**src/rtl/datapath_seq_if.sv**
```systemverilog
// Handshake and data bus between a controller (master) and the datapath_seq
// sequencing datapath (slave): start controls and seeds in, working registers and flags out.
interface datapath_seq_if #(
  parameter int WIDTH = 4,
  parameter int CNTW  = 8
);
  logic             START;
  logic [1:0]       MODE;
  logic             SAT;
  logic             Cin;
  logic [CNTW-1:0]  STEPS;
  logic [WIDTH-1:0] M0;
  logic [WIDTH-1:0] M1;
  logic [WIDTH-1:0] M2;
  logic [WIDTH-1:0] R0;
  logic [WIDTH-1:0] R1;
  logic [WIDTH-1:0] R2;
  logic             COUT;
  logic             OVF;
  logic             BUSY;
  logic             DONE;

  modport master (
    output START, MODE, SAT, Cin, STEPS, M0, M1, M2,
    input  R0, R1, R2, COUT, OVF, BUSY, DONE
  );

  modport slave (
    input  START, MODE, SAT, Cin, STEPS, M0, M1, M2,
    output R0, R1, R2, COUT, OVF, BUSY, DONE
  );
endinterface

```
**src/rtl/datapath_seq.sv**
```systemverilog
// Three-register add/subtract sequencing datapath with an IDLE/RUN/DONE controller;
// seeds load on START, then STEPS arithmetic steps run in the latched mode.
module datapath_seq #(
  parameter int WIDTH = 4,
  parameter int CNTW  = 8
) (
  input logic           CLK,
  input logic           SW1,
  datapath_seq_if.slave bus
);

  typedef enum logic [1:0] {
    ST_IDLE = 2'b00,
    ST_RUN  = 2'b01,
    ST_DONE = 2'b10
  } state_t;

  localparam logic [1:0]       MODE_ADD = 2'b00;
  localparam logic [1:0]       MODE_SUB = 2'b01;
  localparam logic [1:0]       MODE_ACC = 2'b10;
  localparam logic [1:0]       MODE_ROT = 2'b11;
  localparam logic [WIDTH-1:0] ALL_ONES = {WIDTH{1'b1}};
  localparam logic [WIDTH-1:0] ZERO_W   = {WIDTH{1'b0}};
  localparam logic [CNTW-1:0]  CNT_ZERO = {CNTW{1'b0}};
  localparam logic [CNTW-1:0]  CNT_ONE  = {{(CNTW-1){1'b0}}, 1'b1};

  state_t           state_r;
  state_t           state_next_s;
  logic [WIDTH-1:0] r0_r, r1_r, r2_r;
  logic             cout_r, ovf_r, busy_r, done_r;
  logic [CNTW-1:0]  counter_r;
  logic [1:0]       mode_r;
  logic             sat_r, cin_r;
  logic [CNTW-1:0]  steps_r;

  logic [WIDTH:0]   cin_ext_s;
  logic [WIDTH:0]   sum_s;
  logic             carry_s;
  logic [WIDTH-1:0] res_s;
  logic [WIDTH-1:0] n0_s, n1_s, n2_s;
  logic             last_step_s;

  // One arithmetic step: WIDTH+1 bit sum/difference, carry or borrow, saturation and shuffle
  always_comb begin
    cin_ext_s = {{WIDTH{1'b0}}, cin_r};
    sum_s     = {(WIDTH+1){1'b0}};
    carry_s   = 1'b0;
    res_s     = ZERO_W;
    n0_s      = r0_r;
    n1_s      = r1_r;
    n2_s      = r2_r;
    case (mode_r)
      MODE_ADD: begin
        sum_s   = {1'b0, r0_r} + {1'b0, r1_r} + cin_ext_s;
        carry_s = sum_s[WIDTH];
        res_s   = (sat_r && carry_s) ? ALL_ONES : sum_s[WIDTH-1:0];
        n0_s    = r1_r;
        n1_s    = res_s;
        n2_s    = res_s;
      end
      MODE_SUB: begin
        // The top bit of the two's complement difference is exactly the borrow
        sum_s   = {1'b0, r1_r} - {1'b0, r0_r} - cin_ext_s;
        carry_s = sum_s[WIDTH];
        res_s   = (sat_r && carry_s) ? ZERO_W : sum_s[WIDTH-1:0];
        n0_s    = r1_r;
        n1_s    = res_s;
        n2_s    = res_s;
      end
      MODE_ACC: begin
        sum_s   = {1'b0, r2_r} + {1'b0, r0_r} + cin_ext_s;
        carry_s = sum_s[WIDTH];
        res_s   = (sat_r && carry_s) ? ALL_ONES : sum_s[WIDTH-1:0];
        n2_s    = res_s;
      end
      MODE_ROT: begin
        n0_s = r1_r;
        n1_s = r2_r;
        n2_s = r0_r;
      end
      default: begin
        n0_s = r0_r;
      end
    endcase
  end

  assign last_step_s = (counter_r == (steps_r - CNT_ONE));

  // Controller next-state decode
  always_comb begin
    state_next_s = state_r;
    case (state_r)
      ST_IDLE: begin
        if (bus.START) begin
          state_next_s = (bus.STEPS != CNT_ZERO) ? ST_RUN : ST_DONE;
        end else begin
          state_next_s = ST_IDLE;
        end
      end
      ST_RUN: begin
        if (last_step_s) begin
          state_next_s = ST_DONE;
        end else begin
          state_next_s = ST_RUN;
        end
      end
      ST_DONE: state_next_s = ST_IDLE;
      default: state_next_s = ST_IDLE;
    endcase
  end

  // Controller state register
  always_ff @(posedge CLK) begin
    if (SW1) begin
      state_r <= ST_IDLE;
    end else begin
      state_r <= state_next_s;
    end
  end

  // Working registers, latched controls, counter and flags
  always_ff @(posedge CLK) begin
    if (SW1) begin
      r0_r      <= ZERO_W;
      r1_r      <= ZERO_W;
      r2_r      <= ZERO_W;
      cout_r    <= 1'b0;
      ovf_r     <= 1'b0;
      busy_r    <= 1'b0;
      done_r    <= 1'b0;
      counter_r <= CNT_ZERO;
      mode_r    <= 2'b00;
      sat_r     <= 1'b0;
      cin_r     <= 1'b0;
      steps_r   <= CNT_ZERO;
    end else begin
      // BUSY/DONE follow the state being entered so they stay registered outputs
      busy_r <= (state_next_s == ST_RUN);
      done_r <= (state_next_s == ST_DONE);
      case (state_r)
        ST_IDLE: begin
          if (bus.START) begin
            r0_r      <= bus.M0;
            r1_r      <= bus.M1;
            r2_r      <= bus.M2;
            mode_r    <= bus.MODE;
            sat_r     <= bus.SAT;
            cin_r     <= bus.Cin;
            steps_r   <= bus.STEPS;
            cout_r    <= 1'b0;
            ovf_r     <= 1'b0;
            counter_r <= CNT_ZERO;
          end else begin
            r0_r <= r0_r;
          end
        end
        ST_RUN: begin
          r0_r      <= n0_s;
          r1_r      <= n1_s;
          r2_r      <= n2_s;
          cout_r    <= carry_s;
          ovf_r     <= ovf_r | carry_s;
          counter_r <= counter_r + CNT_ONE;
        end
        default: begin
          r0_r <= r0_r;
        end
      endcase
    end
  end

  assign bus.R0   = r0_r;
  assign bus.R1   = r1_r;
  assign bus.R2   = r2_r;
  assign bus.COUT = cout_r;
  assign bus.OVF  = ovf_r;
  assign bus.BUSY = busy_r;
  assign bus.DONE = done_r;

endmodule

```
**src/flat_wrapper.sv**
```systemverilog
// flat-port wrapper written by rule: the top's interface ports become plain ports
module datapath_seq_flat 
#(
  parameter int WIDTH = 4,
  parameter int CNTW  = 8
)
  (CLK, SW1, bus_START, bus_MODE, bus_SAT, bus_Cin, bus_STEPS, bus_M0, bus_M1, bus_M2, bus_R0, bus_R1, bus_R2, bus_COUT, bus_OVF, bus_BUSY, bus_DONE);
  datapath_seq_if #(.WIDTH(WIDTH), .CNTW(CNTW)) bus_i ();
  input logic CLK;
  input logic SW1;
  input wire logic [$bits(bus_i.START)-1:0] bus_START;
  input wire logic [$bits(bus_i.MODE)-1:0] bus_MODE;
  input wire logic [$bits(bus_i.SAT)-1:0] bus_SAT;
  input wire logic [$bits(bus_i.Cin)-1:0] bus_Cin;
  input wire logic [$bits(bus_i.STEPS)-1:0] bus_STEPS;
  input wire logic [$bits(bus_i.M0)-1:0] bus_M0;
  input wire logic [$bits(bus_i.M1)-1:0] bus_M1;
  input wire logic [$bits(bus_i.M2)-1:0] bus_M2;
  output wire logic [$bits(bus_i.R0)-1:0] bus_R0;
  output wire logic [$bits(bus_i.R1)-1:0] bus_R1;
  output wire logic [$bits(bus_i.R2)-1:0] bus_R2;
  output wire logic [$bits(bus_i.COUT)-1:0] bus_COUT;
  output wire logic [$bits(bus_i.OVF)-1:0] bus_OVF;
  output wire logic [$bits(bus_i.BUSY)-1:0] bus_BUSY;
  output wire logic [$bits(bus_i.DONE)-1:0] bus_DONE;
  assign bus_i.START = bus_START;
  assign bus_i.MODE = bus_MODE;
  assign bus_i.SAT = bus_SAT;
  assign bus_i.Cin = bus_Cin;
  assign bus_i.STEPS = bus_STEPS;
  assign bus_i.M0 = bus_M0;
  assign bus_i.M1 = bus_M1;
  assign bus_i.M2 = bus_M2;
  assign bus_R0 = bus_i.R0;
  assign bus_R1 = bus_i.R1;
  assign bus_R2 = bus_i.R2;
  assign bus_COUT = bus_i.COUT;
  assign bus_OVF = bus_i.OVF;
  assign bus_BUSY = bus_i.BUSY;
  assign bus_DONE = bus_i.DONE;
  datapath_seq #(.WIDTH(WIDTH), .CNTW(CNTW)) u_core (.CLK(CLK), .SW1(SW1), .bus(bus_i));
endmodule
```
**config.mk**
```make
export PLATFORM = ihp-sg13g2
export DESIGN_NAME = datapath_seq_flat
export DESIGN_NICKNAME = d
export VERILOG_FILES = /design/src/rtl/datapath_seq_if.sv /design/src/rtl/datapath_seq.sv /design/src/flat_wrapper.sv
export SDC_FILE = /design/constraint.sdc
export NUM_CORES = 1
export LEC_CHECK = 0
export BUFFER_PORTS_ARGS = -buffer_cell sg13g2_buf_2
export CAP_MARGIN = 20
export CORE_UTILIZATION = 55
export CTS_CLUSTER_SIZE = 5
export DETAILED_ROUTE_END_ITERATION = 8
export PLACE_DENSITY = 0.82
export SLEW_MARGIN = 20
export SYNTH_ARGS = -nofsm -noshare
export SYNTH_HDL_FRONTEND = slang
export SYNTH_SLANG_ARGS = --single-unit
```
**constraint.sdc**
```tcl
create_clock -name CLK -period 3.38 [get_ports CLK]
set_input_delay 0.676 -clock CLK [delete_from_list [all_inputs] [get_ports CLK]]
set_output_delay 0.676 -clock CLK [all_outputs]
set_load 0.05 [all_outputs]
```
==> tab_implementation.tex <==
\begin{tabular}{lr}
\hline
Metric & Value \\
\hline
\multicolumn{2}{l}{\textbf{Status}} \\
\quad Result of the run & complete, no violations \\
\multicolumn{2}{l}{\textbf{Worst setup path}} \\
\quad Most frequent cell on the critical path & sg13g2\_a221oi\_1 \\
\quad Worst Setup SP & u\_core.bus.R0[0] \\
\quad CP endpoint kind & register \\
\quad Critical path's slowest cell & sg13g2\_dfrbpq\_1 \\
\quad Crit Path Category & register to register \\
\quad Number of buffers and inverters on the critical path & 1 \\
\quad Maximum fanout along the worst path & 7 \\
\quad Cell-by-cell listing of the critical path & buf\_1 -> nand2b\_2 -> a221oi\_1 -> a22oi\_1 -> xor2\_1 -> o21ai\_1 -> nor3\_1 -> a221oi\_1 \\
\quad CP delay by family, top & compound AO/OA/AOI/OAI gates \\
\quad Required arrival time at the worst endpoint & 3.47 ns \\
\quad Source of the worst register-to-register timing path & u\_core.bus.R0[0] \\
\quad Startpoint Class & register \\
\quad Crit path DAT & 1.70 ns \\
\quad Slowest stage delay, CP & 0.25 ns \\
\multicolumn{2}{l}{\textbf{STA}} \\
\quad Count of final max-slew check failures & 0 \\
\quad Shortest clock period the worst path allows after layout & 1.62 ns \\
\quad Hold violation count in the final report & 0 \\
\quad Pins over their fanout limit & 0 \\
\quad Setup repair after global routing missed its margin & false \\
\quad Worst-case headroom to the max-slew limit & 85.6\% \\
\quad Clock Skew & 0.00557 ns \\
\quad Slew at the pin closest to its max-slew limit & 0.362 ns \\
\quad Fmax & 0.619 GHz \\
\quad Setup-failing EPs final & 0 \\
\quad Setup TNS & 0 ns \\
\quad Final critical-path share of the clock period & 47.8\% \\
\multicolumn{2}{l}{\textbf{Floorplanning}} \\
\quad Floorplan die width & 131 um \\
\quad Core Footprint & 0.00862 mm\^{}2 \\
\quad Initial core utilization & 58.2\% \\
\quad Well tap count & 0 \\
\quad Number of standard-cell rows in the floorplan & 24 \\
\quad Die outline height & 131 um \\
\quad Number of placed I/O pins & 43 \\
\quad Overall die area & 0.0170 mm\^{}2 \\
\multicolumn{2}{l}{\textbf{Global route}} \\
\quad Largest net degree at the start of global routing & 9 \\
\quad Global-route congestion overflow total & 0 \\
\quad Global routing usage summed across all routing layers & 8.63\% \\
\quad Number of global-route vias before repair & 2760 \\
\quad First-pass GRT wire length & 16900 um \\
\quad Initial antenna violation count & 0 \\
\multicolumn{2}{l}{\textbf{Run}} \\
\quad Max-cap violations & 0 \\
\multicolumn{2}{l}{\textbf{Clock network}} \\
\quad TritonCTS buffer count & 9 \\
\quad Clock network latency to the later pin of the worst-skew pair & 0.22 ns \\
\quad Root buffer selected by CTS & sg13g2\_buf\_4 \\
\quad CTS Hold Buffers Added & 0 \\
\quad Gates resized, CTS repair & 0 \\
\quad CTS max path bufs & 2 \\
\quad H-tree depth & 3 \\
\quad Clk pin slew, worst setup/hold paths & 0.04 ns \\
\quad Clock tree from TritonCTS & built \\
\quad Number of clock sinks seen by CTS & 36 \\
\quad Post-CTS Setup Repair Bufs & 0 \\
\multicolumn{2}{l}{\textbf{Detailed routing}} \\
\quad Initial DRT Pass Iterations & 4 \\
\quad Mean number of vias per cell & 6.09 \\
\quad Total number of vias & 2937 \\
\quad Metal4 layer wire length in the routed design & 844 um \\
\quad Metal2 Routed Length & 5590 um \\
\quad Metal3 Routed Length & 4110 um \\
\quad Routed WL & 10600 um \\
\quad Wire per inst & 21.9 um \\
\quad Antenna Violating Nets Remaining & 0 \\
\quad Remaining routing DRC violations & 0 \\
\quad Initial detailed-routing violation count & 246 \\
\multicolumn{2}{l}{\textbf{Cells and area}} \\
\quad Post-synthesis to final-layout area growth & 15.4\% \\
\quad Most used cells in the layout excluding fill and tap cells & 57 x sg13g2\_nand2\_1, 48 x sg13g2\_a21oi\_1, 42 x sg13g2\_buf\_2 \\
\quad Nets & 507 \\
\quad Leading cell type in the layout, fill and taps excluded & sg13g2\_nand2\_1 \\
\quad Fillcell total & 463 \\
\quad Total inserted antenna cells & 0 \\
\quad Total area of sequential cells & 0.00176 mm\^{}2 \\
\quad Share of layout cells above drive strength 1 & 11.2\% \\
\quad Area of the multi-input gates & 0.00292 mm\^{}2 \\
\multicolumn{2}{l}{\textbf{Power and ir drop}} \\
\quad Areal power density over the cells & 188 mW/mm\^{}2 \\
\quad Overall power consumption & 1.09 mW \\
\quad Largest vdd supply drop & 5.37 mV \\
\quad Leakage power figure & 197 nW \\
\multicolumn{2}{l}{\textbf{Synth}} \\
\quad Most used flip-flop cell after synthesis & sg13g2\_dfrbpq\_1 \\
\quad Number of synthesized register bits & 36 \\
\quad Synthesized area divided by synthesized cell count & 12.9 um\^{}2 \\
\quad Portion of the post-synthesis area used by sequential elements & 35.1\% \\
\quad Post-Syn Instances & 388 \\
\quad Cell Area, Synth & 0.00502 mm\^{}2 \\
\quad Number of warning messages in the yosys log & 1 \\
\quad Netlist cell types & 33 \\
\multicolumn{2}{l}{\textbf{Placement}} \\
\quad Port Buffer Count & 42 \\
\quad RD Place Congestion & 0.546 \\
\quad Post-detailed-placement half-perimeter wirelength & 8620 um \\
\multicolumn{2}{l}{\textbf{Worst hold path}} \\
\quad Worst min-delay path class & register to register \\
\quad Hold\_sp & u\_core.bus.R0[1] \\
\hline
\end{tabular}
## area by class of cell
class	count	area share (%)
tie cells	36	4.51
repair buffers	70	10.1
inverters	21	1.97
flip-flops and latches	36	30.4
clock buffers	9	2.25
multi-input cells	306	50.4
clock inverters	4	0.376
## per-stage QoR
step,setup slack [ns],util (%),hold slack (ns),cells,cell area (um^2)
6_report,1.76,67.2,0.312,482,5800
5_1_grt,1.62,67.2,0.337,482,5800
4_1_cts,1.77,67.2,0.315,482,5800
3_5_place_dp,1.71,65.5,0.305,469,5640
3_3_place_gp,1.74,65.5,0.305,469,5640
2_1_floorplan,1.83,-,0.288,423,5280
## synth_stat cells, drive strengths merged (10+ instances only)
cell type | n | area (um^2)
nand2 | 57 | 414
a21oi | 48 | 435
dfrbpq | 36 | 1760
nor2 | 31 | 225
o21ai | 26 | 236
buf | 24 | 216
nand3 | 24 | 218
inv | 21 | 114
nand2b | 14 | 132
nor2b | 14 | 127
nor4 | 13 | 152
nor3 | 10 | 90.7
## worst reg2reg max path, stage delays in order (launching register included)
cell	delay, ns
sg13g2_dfrbpq_1	0.25
sg13g2_buf_1	0.18
sg13g2_nand2b_2	0.09
sg13g2_a221oi_1	0.25
sg13g2_a22oi_1	0.21
sg13g2_xor2_1	0.14
sg13g2_o21ai_1	0.16
sg13g2_nor3_1	0.08
sg13g2_a221oi_1	0.13
## cell families (layout without fill, tap and decap cells)
logic type             Yosys count  in the layout  synth area share (%)
other                            1             36                 0.145
AO/OA/AOI/OAI                   97             97                  19.2
flip-flops                      36             36                  35.1
XOR/XNOR                        13             13                  3.76
multiplexers                     7              7                  2.53
buffers and inverters           45            104                  6.58
AND/OR/NAND/NOR                189            189                  32.7
## flip-flops by register name, indices dropped and copies added (netlist names), 2 cells and up
signal,flops
u_core.bus.R2,4
u_core.steps_r,8
u_core.bus.R0,4
u_core.mode_r,2
u_core.bus.R1,4
u_core.counter_r,8
## layer usage
layer	vias to the layer above	part of all wire, %	GRT usage [%]
Metal5	-	0.076	0
Metal3	123	39	11.5
Metal2	1290	53	24.7
Metal4	3	8.0	0.0822
Metal1	1521	-	-
## where the power goes
part           switching [mW]  internal, mW
combinational           0.159        0.0957
sequential             0.0229         0.610
clock                   0.101         0.101
## path summary, 6_finish.rpt
kind	endpoint	slack (ns)	depth (start not counted)
worst min register to register	u_core.bus.R0[1]	0.31	2
worst max-delay path	u_core.bus.R1[3]	1.76	8
worst max register to register	u_core.bus.R1[3]	1.76	8
worst min-delay path	u_core.bus.R0[1]	0.31	2
(Power assumes the default switching activity.)
